### src/rtl/timer_set_multi.sv
// Three-field (h:m:s) settable timer with edge-detected stepping, press-and-hold
// auto-repeat, optional set-mode carry/borrow and a countdown run mode.
module timer_set_multi #(
  parameter int unsigned VAL_W     = 7,
  parameter int unsigned SEC_MOD   = 60,
  parameter int unsigned MIN_MOD   = 60,
  parameter int unsigned HOUR_MOD  = 24,
  parameter logic [3:0]  SEL_SEC   = 4'b0110,
  parameter logic [3:0]  SEL_MIN   = 4'b0111,
  parameter logic [3:0]  SEL_HOUR  = 4'b1000,
  parameter bit          REPEAT_EN = 1'b1,
  parameter int unsigned HOLD_CYC  = 500000,
  parameter int unsigned REP_CYC   = 100000,
  parameter bit          CARRY_EN  = 1'b0
) (
  input  logic             CLK,
  input  logic             RESET,
  input  logic             U,
  input  logic             D,
  input  logic [3:0]       COUNT,
  input  logic             START,
  input  logic             TICK,
  output logic [VAL_W-1:0] SEC_A,
  output logic [VAL_W-1:0] MIN_A,
  output logic [VAL_W-1:0] HOUR_A,
  output logic             RUN,
  output logic             DONE
);

  localparam logic [1:0] ST_SET  = 2'd0;
  localparam logic [1:0] ST_RUN  = 2'd1;
  localparam logic [1:0] ST_DONE = 2'd2;

  localparam int unsigned CNT_MAX = (HOLD_CYC > REP_CYC) ? HOLD_CYC : REP_CYC;
  localparam int unsigned CNT_W   = (CNT_MAX > 1) ? $clog2(CNT_MAX + 1) : 1;

  // Modular step of one field; any out-of-range value increments to zero.
  function automatic logic [VAL_W-1:0] step_val(input logic [VAL_W-1:0] v,
                                                input int unsigned m,
                                                input logic up);
    if (up) step_val = (32'(v) >= m - 1) ? '0 : v + VAL_W'(1);
    else    step_val = (v == '0) ? VAL_W'(m - 1) : v - VAL_W'(1);
  endfunction

  function automatic logic wraps(input logic [VAL_W-1:0] v,
                                 input int unsigned m,
                                 input logic up);
    wraps = up ? (32'(v) >= m - 1) : (v == '0);
  endfunction

  logic [1:0]             state_q, state_d;
  logic [VAL_W-1:0]       sec_q, sec_d, min_q, min_d, hour_q, hour_d;
  logic                   run_q, run_d, done_q, done_d;
  logic [1:0]             last_q, last_d;
  logic [1:0]             ev_q, ev_d;
  logic [1:0]             ph_q, ph_d;
  logic [1:0][CNT_W-1:0]  cnt_q, cnt_d;
  logic [1:0]             btn;
  logic                   up_s, dn_s, nz;

  assign btn = {D, U};

  // Press-edge detection plus hold/repeat timing; index 0 = up, 1 = down.
  always_comb begin
    last_d = btn;
    ev_d   = '0;
    ph_d   = '0;
    cnt_d  = '0;
    for (int i = 0; i < 2; i++) begin
      ev_d[i] = btn[i] & ~last_q[i];
      if (REPEAT_EN && btn[i] && (state_q != ST_RUN)) begin
        ph_d[i]  = ph_q[i];
        cnt_d[i] = cnt_q[i] + CNT_W'(1);
        if (!ph_q[i] && (cnt_q[i] == CNT_W'(HOLD_CYC))) begin
          ev_d[i]  = 1'b1;
          ph_d[i]  = 1'b1;
          cnt_d[i] = CNT_W'(1);
        end else if (ph_q[i] && (cnt_q[i] == CNT_W'(REP_CYC))) begin
          ev_d[i]  = 1'b1;
          cnt_d[i] = CNT_W'(1);
        end
      end
    end
  end

  assign up_s = ev_q[0] & ~ev_q[1];
  assign dn_s = ev_q[1] & ~ev_q[0];
  assign nz   = (sec_q != '0) || (min_q != '0) || (hour_q != '0);

  // Next-state and field update.
  always_comb begin
    state_d = state_q;
    sec_d   = sec_q;
    min_d   = min_q;
    hour_d  = hour_q;
    case (state_q)
      ST_SET: begin
        if (START && nz) state_d = ST_RUN;
        if (up_s || dn_s) begin
          if (COUNT == SEL_SEC) begin
            sec_d = step_val(sec_q, SEC_MOD, up_s);
            if (CARRY_EN && wraps(sec_q, SEC_MOD, up_s)) begin
              min_d = step_val(min_q, MIN_MOD, up_s);
              if (wraps(min_q, MIN_MOD, up_s)) hour_d = step_val(hour_q, HOUR_MOD, up_s);
            end
          end else if (COUNT == SEL_MIN) begin
            min_d = step_val(min_q, MIN_MOD, up_s);
            if (CARRY_EN && wraps(min_q, MIN_MOD, up_s))
              hour_d = step_val(hour_q, HOUR_MOD, up_s);
          end else if (COUNT == SEL_HOUR) begin
            hour_d = step_val(hour_q, HOUR_MOD, up_s);
          end
        end
      end
      ST_RUN: begin
        if (START) begin
          state_d = ST_SET;
        end else if (TICK) begin
          sec_d = step_val(sec_q, SEC_MOD, 1'b0);
          if (sec_q == '0) begin
            min_d = step_val(min_q, MIN_MOD, 1'b0);
            if (min_q == '0) hour_d = step_val(hour_q, HOUR_MOD, 1'b0);
          end
          if ((sec_d == '0) && (min_d == '0) && (hour_d == '0)) state_d = ST_DONE;
        end
      end
      ST_DONE: begin
        if (START || (ev_q != '0)) state_d = ST_SET;
      end
      default: state_d = ST_SET;
    endcase
    run_d  = (state_d == ST_RUN);
    done_d = (state_d == ST_DONE);
  end

  always_ff @(posedge CLK) begin
    if (RESET) begin
      state_q <= ST_SET;
      sec_q   <= '0;
      min_q   <= '0;
      hour_q  <= '0;
      run_q   <= 1'b0;
      done_q  <= 1'b0;
      last_q  <= '0;
      ev_q    <= '0;
      ph_q    <= '0;
      cnt_q   <= '0;
    end else begin
      state_q <= state_d;
      sec_q   <= sec_d;
      min_q   <= min_d;
      hour_q  <= hour_d;
      run_q   <= run_d;
      done_q  <= done_d;
      last_q  <= last_d;
      ev_q    <= ev_d;
      ph_q    <= ph_d;
      cnt_q   <= cnt_d;
    end
  end

  assign SEC_A  = sec_q;
  assign MIN_A  = min_q;
  assign HOUR_A = hour_q;
  assign RUN    = run_q;
  assign DONE   = done_q;

endmodule

### config.mk
export PLATFORM = asap7
export DESIGN_NAME = timer_set_multi
export DESIGN_NICKNAME = d
export VERILOG_FILES = /design/src/rtl/timer_set_multi.sv
export SDC_FILE = /design/constraint.sdc
export NUM_CORES = 1
export LEC_CHECK = 0
export BUFFER_PORTS_ARGS = -buffer_cell BUFx2_ASAP7_75t_R
export CAP_MARGIN = 20
export CELL_PAD_IN_SITES_DETAIL_PLACEMENT = 1
export CELL_PAD_IN_SITES_GLOBAL_PLACEMENT = 1
export CORE_MARGIN = 1.5
export CORE_UTILIZATION = 30
export CORNER = TC
export DETAILED_ROUTE_END_ITERATION = 6
export MAX_ROUTING_LAYER = M5
export PLACE_DENSITY = 0.58
export SETUP_SLACK_MARGIN = 5.0
export SLEW_MARGIN = 30
export SYNTH_ARGS = -nofsm -noshare
export SYNTH_HDL_FRONTEND = slang
export SYNTH_SLANG_ARGS = --single-unit
### constraint.sdc
# times in ps, capacitances in fF
create_clock -name CLK -period 385 [get_ports CLK]
set_clock_uncertainty 5 [all_clocks]
set_input_delay 77 -clock CLK [delete_from_list [all_inputs] [get_ports CLK]]
set_output_delay 77 -clock CLK [all_outputs]
set_load 10 [all_outputs]
* Word-level counts from Yosys, hierarchy flattened
Index checks and enable logic that the tools add are counted.
** Word-level totals
- Register bits :: 69
- Word-level logic and storage cells :: 141
- Input port bits :: 10
- Output and inout bits :: 23
** Operators by class
- Bitwise operators :: 10
- $add $sub $neg :: 8
- Reduce and logical (&&, ||, !) cells :: 34
- Equality and inequality tests :: 20
- Multiplexer cells :: 52
- Order comparisons :: 3
** Operators by type and width (number)
- $mux W7 :: 33
- $logic_not A7 Y1 :: 6
- $pmux W7 S2 :: 3
- $add A19 B1 Y19 const B :: 2
- $eq A19 B17 Y1 const B :: 2
- $eq A19 B19 Y1 const B :: 2
- $add A7 B1 Y7 const B :: 3
- $reduce_bool A7 Y1 :: 3
- $sub A7 B1 Y7 const B :: 3
- $ne A2 B2 Y1 const B :: 8
- $ge A7 B6 Y1 const B :: 2
- $mux W1 :: 10
- $mux W2 :: 5
- $logic_and A1 B1 Y1 :: 9
- $eq A4 B3 Y1 const B :: 2
- $reduce_or A4 Y1 :: 2
- $ge A7 B5 Y1 const B :: 1
- $reduce_and A7 Y1 :: 1
- $not A1 Y1 :: 6
- $pmux W2 S3 :: 1
- $reduce_and A6 Y1 :: 1
- $reduce_and A5 Y1 :: 1
- $and A1 B1 Y1 :: 4
- $eq A2 B1 Y1 const B :: 2
- other kinds (8) :: 15

* Logic depth before layout (Yosys ltp)
Gate-level depths: netlist of the first run.
- Depth after elaboration :: 14
- Depth in mapped cells :: 8
- Depth with buffers taken out :: 6

* Worst setup path after synthesis of the first run
Ideal clock, no wire load.
- Kind :: register to register
- From :: reg cnt_q[0] in the netlist's numbering
- To :: reg cnt_q[17] in the netlist's numbering
- Data arrival time :: 349.9 ps
- Library setup time :: 15.0 ps
- Slack :: 15.1 ps
- Buffers on the path :: 0
- Required time :: 365.0 ps
- Clock period less this slack :: 369.9 ps
- Stages on the path, launching flop included :: 7
- Path through :: DFFHQNx1 -> OR4x1 -> OR5x1 -> OR4x1 -> OR4x1 -> XOR2x2 -> AND2x4
** On the way
- Longest elaborated chain between the ends :: 3
- Elaborated cells on any way between the ends :: 6
- Those cells by class :: 1 x add/sub; 2 x eq/ne; 3 x reduce/logical
** Ends and longest elaborated chain
- from (decl) :: line 57 : logic [1:0][CNT_W-1:0] cnt_q, cnt_d;
- from (signal assigned) :: line 158 : cnt_q <= cnt_d;
- branches (longest 3 deep; another with $add A19 B1 Y19)
Several ways; the timed one is not identified.
A chain may end at the register's enable or synchronous reset.

* Final worst setup path of the first run
- From :: reg cnt_q[6] in the netlist's numbering
- To :: reg cnt_q[17] in the netlist's numbering
Same word-level chain as after synthesis.

==> reports/results.txt, run 1 <==
PortBufs -> 32
Netlist cell types -> 37
Post-Syn Area -> 60.43 um2
Largest net degree at the start of global routing -> 19
Largest family of logic cells by synthesized area -> simple AND/OR/NAND/NOR gates
Fmax -> 2734 MHz
Clock buffer depth -> 2
Register area share after synthesis -> 0.3233
Synthesis-stage register bit count -> 67
Final non-filler cell total -> 646
Total gr overflow -> 0
Tcrit/Tclk final -> 0.9499
Die footprint -> 295.6 um2
Worst relative slew slack -> 0.5921
Xor and xnor area share after synthesis -> 0.06369
Final Hold Violating Endpoints -> 0
I/O pins -> 33
Hold slack -> 32.17 ps
Gate power share -> 0.542
TritonCTS buffer count -> 9
P_sw -> 0.3602 mW
M3 Use GR -> 0.1230
Warnings from Yosys -> 1
MaxCap Viol Count -> 0
Post-Syn Area per Cell -> 0.1221 um2
Worst Path Max Fanout -> 5
Status -> finished clean
CP Class -> flop to flop
CTS tree -> done
Setup tns final -> 0 ps
Data required time of the worst path -> 434 ps
Syn_nets -> 505
GR Layer Usage M4 -> 0.01725
Critical path arrival -> 414 ps
Die Width -> 17.19 um
Initial Util -> 0.3042
Min cycle time layout -> 365.7 ps
Synth top area share -> 0.3233
Rows -> 52
Dpl cells -> 630
First-pass GRT wire length -> 2249 um
Lkg Pwr -> 64.41 nW
Largest area contributor in the synthesized netlist -> DFFHQNx1
Most frequent cells in the layout -> DFFHQNx1 (67), AND3x1 (56), INVx1 (49)
CTS resizes -> 0
Worst slew pin tran -> 130.5 ps
Fraction of layout instances using a drive strength above 1 -> 0.3229
Synth Flop Type -> DFFHQNx1
Clock Latency Late Sink -> 66 ps
1st-iter DRT viols -> 109
Overall Power -> 0.8876 mW
Fraction of registers with async set/reset -> 0
Vias -> 4,546
Commonest non-fill, non-tap cell in the layout -> DFFHQNx1
Gr busiest metal -> M2
Syn Inst Count -> 495
Place WS -> 19.57 ps
GRT Util Overall -> 0.07630
Final slew viol count -> 0
N_diodes -> 0
Antenna Nets Post-Route -> 0
H-Tree Depth -> 3
Detailed Routing Iterations Pass 1 -> 4
Clk slew on worst S/H paths -> 24 ps
Hold_buf cts -> 0
Top post-synthesis cells by area -> DFFHQNx1 (32%), AND3x1 (8.1%), NAND2x1 (6.4%)
Final Setup Violations -> 0
Post-detailed-route DRC marker count -> 0
Routed WL -> 1437 um
Critical path capture point type -> flop
Reg power frac -> 0.275
Worst setup margin -> 19.30 ps
Critical Path Source Type -> flop
Vert. Die Dim -> 17.19 um
Routability cong. -> 0.5757
Routed len/inst -> 2.224 um
Fin nets -> 547
Vias in the first global route -> 4,428
Power per cell area -> 13,050 nW/um2
RSZ-0062 raised after global routing -> false
Sw frac -> 0.4058
Peak VDD IR -> 2731 uV
HP Class -> input pin to flop
Internal -> 0.5274 mW
Clock network power share -> 0.183
Postcts setup bufs -> 0
Routed vias/inst -> 7.037
Compound-gate portion of the synthesized area -> 0.1964
CTS Root Cell -> BUFx4
Simple-gate share of the synthesized area -> 0.3452
Post-synthesis adder-cell area fraction -> 0
Area of the core -> 198.6 um2
Clock Sinks -> 67
R2R Setup Slk -> 19 ps
M2 global-route usage -> 0.1274
# fillers -> 1,182
DP Wirelength -> 1079 um
Area Overhead vs Synth -> 12.55%
flip-flops by register name (all words and copies together), names as in the netlist:
| register | flops |
|---|---|
| cnt_q | 38 |
| HOUR_A | 7 |
| MIN_A | 7 |
| SEC_A | 7 |
| ev_q | 2 |
| last_q | 2 |
| ph_q | 2 |
| state_q | 2 |
cells by family after synthesis:
kind of cell | after synthesis
AOI/OAI and AO/OA | 100
xor gates and xnor gates | 24
buffers and inverters | 79
DFF | 67
and+or+nand+nor | 225
per-layer routing:
layer  wire length, um  vias up
M3                 738      137
M1                   -     1833
M7                   0        -
M4                  68       35
M5                  29        0
M2                 600     2541
M6                   0        0
cells in the mapped netlist (all sizes together) (3+ instances only):
master  number
DFFHQN      67
AND3        57
INV         50
NAND2       44
BUF         29
OR3         23
AND2        22
AND4        21
AO21        21
OR2         17
OAI21       16
XNOR2       16
OA211       15
OR4         15
OA21        14
NOR2        12
AOI21       10
AO221        8
XOR2         8
AND5         7
AOI22        3
NOR3         3
OR5          3
cell type report:
cell class	count	area [um2]	share of cell area
Multi-Input combinational cell	349	36.58	0.5378
Tap cell	104	3.033	0.04459
Clock inverter	4	0.3791	0.005573
Timing Repair Buffer	60	4.782	0.07031
Clock buffer	12	1.502	0.02208
Sequential cell	67	19.54	0.2872
Inverter	50	2.202	0.03237
power groups by stage:
stage / Sequential [mW] / Combinational, mW / Clock, mW
after floorplan: 0.251 / 0.414 / 0
after global placement: 0.253 / 0.479 / 0
after detailed placement: 0.253 / 0.481 / 0
after CTS: 0.244 / 0.483 / 0.166
after global routing: 0.245 / 0.504 / 0.172
final: 0.244 / 0.481 / 0.163
final timing paths:
kind	startpoint	end	cells past startpoint
max	cnt_q[6]$_SDFF_PP0_	cnt_q[17]$_SDFF_PP0_	6
min	U	last_q[0]$_SDFF_PP0_	2
max reg2reg	cnt_q[6]$_SDFF_PP0_	cnt_q[17]$_SDFF_PP0_	6
min reg2reg	last_q[1]$_SDFF_PP0_	ev_q[1]$_SDFF_PP0_	1
metrics by stage:
step	cell area, um2	util
3_3_place_gp	66.13	0.3329
6_report	68.02	0.3424
4_1_cts	68.02	0.3424
5_1_grt	68.02	0.3424
2_1_floorplan	60.43	-
3_5_place_dp	66.13	0.3329
worst max-delay path: stages (launching register included):
cell,delay [ps]
DFFHQNx1,66
OR4x1,49
OR5x1,64
OR4x1,56
OR4x1,54
XOR2x2,40
AND2x4,18
Note: power is estimated with default switching activity, not from simulation.
==> run 2: changes to the inputs <==
CAP_MARGIN = 10   (was 20)
CELL_PAD_IN_SITES_DETAIL_PLACEMENT = default   (was 1)
CELL_PAD_IN_SITES_GLOBAL_PLACEMENT = default   (was 1)
PLACE_DENSITY = 0.5   (was 0.58)
==> run 2 against run 1 <==
- hold slack better by 2.0 ps
- sequential share of layout area increased by 0.20 points
- maximum frequency rose by 0.65%
- final cell count shrank 0.93%
- die area unchanged
- via count is 0.22% lower
- core utilization shrank 0.24 points
- cell area decreased by 0.71%
- clock power is 7% lower
- combinational power decreased by 1%
- largest cell class unchanged
==> reports/results.txt, run 2 (synthesis gave the netlist of run 1 again) <==
Status -> finished clean
CP Class -> flop to flop
Flip-flop count of the largest register after layout -> 38
1st-iter DRT viols -> 116
Most frequent cells in the layout -> DFFHQNx1 (67), AND3x1 (56), INVx1 (49)
CTS Root Cell -> BUFx4
Area of the core -> 198.6 um2
Clock buffer depth -> 2
Fmax -> 2752 MHz
Largest net degree at the start of global routing -> 19
Fraction of layout instances using a drive strength above 1 -> 0.3153
Tcrit/Tclk final -> 0.9437
MaxCap Viol Count -> 0
CTS resizes -> 0
Total gr overflow -> 0
Routed vias/inst -> 7.088
Vert. Die Dim -> 17.19 um
Commonest non-fill, non-tap cell in the layout -> DFFHQNx1
Vias in the first global route -> 4,241
Clk slew on worst S/H paths -> 22 ps
Clock Latency Late Sink -> 65 ps
Post-detailed-route DRC marker count -> 0
Top reg by flops -> cnt_q
Worst Path Max Fanout -> 5
Routed len/inst -> 2.058 um
Die Width -> 17.19 um
Hold_buf cts -> 0
Final non-filler cell total -> 640
Antenna Nets Post-Route -> 0
Setup tns final -> 0 ps
DP Wirelength -> 991.4 um
First-pass GRT wire length -> 2087 um
Hold path depth -> 2
Worst relative slew slack -> 0.5907
WL M3 -> 656 um
Routed WL -> 1317 um
Lkg Pwr -> 63.68 nW
M2 WL -> 538 um
Place WS -> 20.93 ps
N_diodes -> 0
Critical path arrival -> 411 ps
Critical path capture point type -> flop
Dpl cells -> 627
Final slew viol count -> 0
Rows -> 52
I/O pins -> 33
HP Class -> input pin to flop
Fin nets -> 544
Peak VDD IR -> 3239 uV
Worst R2R Path Depth -> 6
Data required time of the worst path -> 432 ps
GRT Util Overall -> 0.07049
Postcts setup bufs -> 0
Worst slew pin tran -> 131.0 ps
Power per cell area -> 12,900 nW/um2
RSZ-0062 raised after global routing -> false
DR WL M4 -> 80 um
CTS tree -> done
Clock Sinks -> 67
Die footprint -> 295.6 um2
Critical Path Source Type -> flop
Final Hold Violating Endpoints -> 0
Initial Util -> 0.3042
H-Tree Depth -> 3
TritonCTS buffer count -> 9
Min cycle time layout -> 363.3 ps
Routability cong. -> 0.6221
Final core occ -> 0.3400
Worst setup margin -> 21.66 ps
Area Overhead vs Synth -> 11.75%
Detailed Routing Iterations Pass 1 -> 4
Final Setup Violations -> 0
Vias -> 4,536
PortBufs -> 32
==> run 2: changes by cell type in the layout (fill, tap and decap cells not counted) <==
cell    delta
BUFx2      -2
BUFx4f     +2
BUFx3      -3
INVx5      -3
==> run 2: critical path, cell delays in order, from the launching register on <==
cell      delay [ps]
DFFHQNx1          65
OR4x1             48
OR5x1             63
OR4x1             56
OR4x1             54
XOR2x2            41
AND2x4            18
==> run 2: metrics by stage <==
stage	hold WS [ps]	power, mW	cell area (um2)
4_1_cts	31.39	0.8743	67.53
3_5_place_dp	52.23	0.7278	65.87
2_1_floorplan	51.62	0.6654	60.43
3_3_place_gp	52.02	0.7254	65.87
5_1_grt	30.22	0.8993	67.53
6_report	34.14	0.8712	67.53
==> run 2: cell type report <==
cell class / count / area, um2
clock buffers: 12 / 1.589
clock inverters: 1 / 0.07290
fillers: 997 / 131.1
inverters: 50 / 2.202
multi-input cells: 349 / 36.58
flip-flops and latches: 67 / 19.54
well taps: 104 / 3.033
repair buffers: 57 / 4.520
==> run 2: worst paths after layout <==
check	end	start	slack (ps)
max	cnt_q[17]$_SDFF_PP0_	cnt_q[6]$_SDFF_PP0_	22
min	last_q[1]$_SDFF_PP0_	D	34
max reg2reg	cnt_q[17]$_SDFF_PP0_	cnt_q[6]$_SDFF_PP0_	22
min reg2reg	ev_q[1]$_SDFF_PP0_	last_q[1]$_SDFF_PP0_	52
==> run 2: per-layer routing <==
metal / up-vias / global-route usage / part of all wire
M1: 1824 / - / -
M6: 0 / - / 0
M5: 0 / 0.01848 / 0.032
M3: 213 / 0.1093 / 0.50
M2: 2467 / 0.1193 / 0.41
M4: 32 / 0.01621 / 0.061
M7: - / - / 0
==> run 2: where the power goes <==
| group | leakage [nW] | total, mW | switching, mW | internal, mW |
|---|---|---|---|---|
| logic | 46.8 | 0.474 | 0.258 | 0.217 |
| registers | 14.7 | 0.246 | 0.0151 | 0.231 |
| clock network | 2.14 | 0.151 | 0.0727 | 0.0783 |
| total | 63.7 | 0.871 | 0.345 | 0.526 |
==> run 3: changes to the inputs <==
GPL_ROUTABILITY_DRIVEN = 1   (was default)
GPL_TIMING_DRIVEN = 0   (was default)
==> run 3 against run 2 <==
- register-to-register slack about the same
- final cell count up 1.6%
- clock-buffer cell count rose by 3
- largest power group unchanged
==> reports/results.txt, run 3 (synthesis gave the netlist of run 1 again) <==
Status -> finished clean
P_sw -> 0.3549 mW
Clock Latency Late Sink -> 64 ps
CP Class -> flop to flop
Critical Path Source Type -> flop
HP Class -> input pin to flop
Clock buffer depth -> 2
Peak VDD IR -> 3028 uV
Area Overhead vs Synth -> 12.88%
Fin nets -> 551
Largest net degree at the start of global routing -> 12
Final slew viol count -> 0
Routed WL -> 1376 um
M3 Use GR -> 0.1106
Antenna Nets Post-Route -> 0
Internal -> 0.5465 mW
PortBufs -> 31
N_diodes -> 0
Worst path slowest cell -> DFFHQNx1
Vias in the first global route -> 4,299
Post-detailed-route DRC marker count -> 0
Routed len/inst -> 2.117 um
Reg power frac -> 0.270
Sw frac -> 0.3937
Rows -> 52
Initial Util -> 0.3042
Routed vias/inst -> 7.142
GRT Util Overall -> 0.07312
Min cycle time layout -> 364.5 ps
Largest stage delay, worst path -> 52 ps
Worst setup margin -> 20.48 ps
Clock network power share -> 0.199
TritonCTS buffer count -> 9
Commonest non-fill, non-tap cell in the layout -> DFFHQNx1
Vert. Die Dim -> 17.19 um
M2 global-route usage -> 0.1277
Power per cell area -> 13,210 nW/um2
Hold_buf cts -> 0
GR Layer Usage M4 -> 0.01673
Data required time of the worst path -> 432 ps
Lkg Pwr -> 63.92 nW
Final Hold Violating Endpoints -> 0
# fillers -> 971
Worst relative slew slack -> 0.7018
Critical path arrival -> 411 ps
Clk slew on worst S/H paths -> 22 ps
CTS Root Cell -> BUFx4
Hold slack -> 31.74 ps
CTS tree -> done
Fraction of layout instances using a drive strength above 1 -> 0.3297
I/O pins -> 33
Top reg by flops -> cnt_q
First-pass GRT wire length -> 2176 um
Die Width -> 17.19 um
Detailed Routing Iterations Pass 1 -> 4
Kind of cell adding the most delay to the critical path -> simple AND/OR/NAND/NOR gates
Tcrit/Tclk final -> 0.9468
Flip-flop count of the largest register after layout -> 38
DP Wirelength -> 1010 um
DP Area -> 65.73 um2
Routability cong. -> 0.6172
CP Buf/Inv Count -> 2
Place WS -> -5.644 ps
Critical path capture point type -> flop
H-Tree Depth -> 3
Most frequent cells in the layout -> DFFHQNx1 (67), BUFx2 (62), AND3x1 (56)
Worst-path cell chain -> BUFx2, AND3x1, BUFx2, AND2x2, AND3x1, OA222x2, AND5x1, AO21x1
Gate power share -> 0.531
Vias -> 4,642
1st-iter DRT viols -> 123
Die footprint -> 295.6 um2
Final Setup Violations -> 0
Final Cell Area -> 68.22 um2
RSZ-0062 raised after global routing -> false
Worst Path Max Fanout -> 10
Final core occ -> 0.3434
Clock Sinks -> 67
Area of the core -> 198.6 um2
Overall Power -> 0.9014 mW
Fmax -> 2743 MHz
MaxCap Viol Count -> 0
Total gr overflow -> 0
Worst slew pin tran -> 95.44 ps
Gr busiest metal -> M2
==> run 3: changes by cell type in the layout (fill, tap and decap cells not counted) <==
cell	delta
INVx5	+1
BUFx2	+30
BUFx3	-21
OR4x1	-1
BUFx10	+2
BUFx4f	-1
INVx3	-1
OR4x2	+1
==> run 3: worst paths after layout <==
kind / from / end / slack (ps) / depth (start not counted)
worst min-delay path: D / last_q[1]$_SDFF_PP0_ / 32 / 2
worst min register to register: last_q[1]$_SDFF_PP0_ / ev_q[1]$_SDFF_PP0_ / 48 / 1
worst max-delay path: SEC_A[1]$_SDFFE_PP0P_ / state_q[1]$_SDFF_PP0_ / 20 / 8
worst max register to register: SEC_A[1]$_SDFFE_PP0P_ / state_q[1]$_SDFF_PP0_ / 20 / 8
==> run 3: worst register-to-register path, stage delays in order (launching register included) <==
cell and delay [ps]:
DFFHQNx1 52, BUFx2 33, AND3x1 34, BUFx2 38, AND2x2 40, AND3x1 41, OA222x2 39, AND5x1 47
AO21x1 24
==> run 3: power by group through the flow <==
| stage | clock network [mW] | registers [mW] | logic (mW) |
|---|---|---|---|
| 2_1_floorplan | 0 | 0.251 | 0.414 |
| 3_3_place_gp | 0 | 0.253 | 0.473 |
| 3_5_place_dp | 0 | 0.253 | 0.473 |
| 4_1_cts | 0.183 | 0.243 | 0.477 |
| 5_1_grt | 0.190 | 0.244 | 0.496 |
| 6_report | 0.180 | 0.243 | 0.479 |
==> run 3: routing by layer <==
| layer | vias up | wire, um |
|---|---|---|
| M5 | 0 | 43 |
| M1 | 1841 | - |
| M4 | 34 | 93 |
| M3 | 229 | 673 |
| M7 | - | 0 |
| M2 | 2538 | 566 |
| M6 | 0 | 0 |
==> run 3: cell type report <==
cell class                 count  area, um2  area share
buffer                        29      2.114     0.03099
sequential                    67      19.54      0.2864
timing repair buffer          35      2.610     0.03826
tap                          104      3.033     0.04445
multi-input combinational    349      36.60      0.5364
inverter                      50      2.202     0.03227
clock buffer                  15      2.027     0.02971
clock inverter                 1     0.1021    0.001496
==> run 3: what timing repair did <==
item | in CTS | in global routing
pin swaps | 0 | 2
setup buffers | 3 | 1
hold endpoints to repair | 0 | 0
gates resized for setup | 1 | 0
endpoints found under the setup margin | 2 | 1
==> run 3: per-stage QoR <==
step / instances / setup TNS [ps]
finish: 650 / 0
global route: 650 / 0
CTS: 649 / 0
floorplan: 495 / 0
global placement: 630 / -2.808
detailed placement: 630 / -5.644
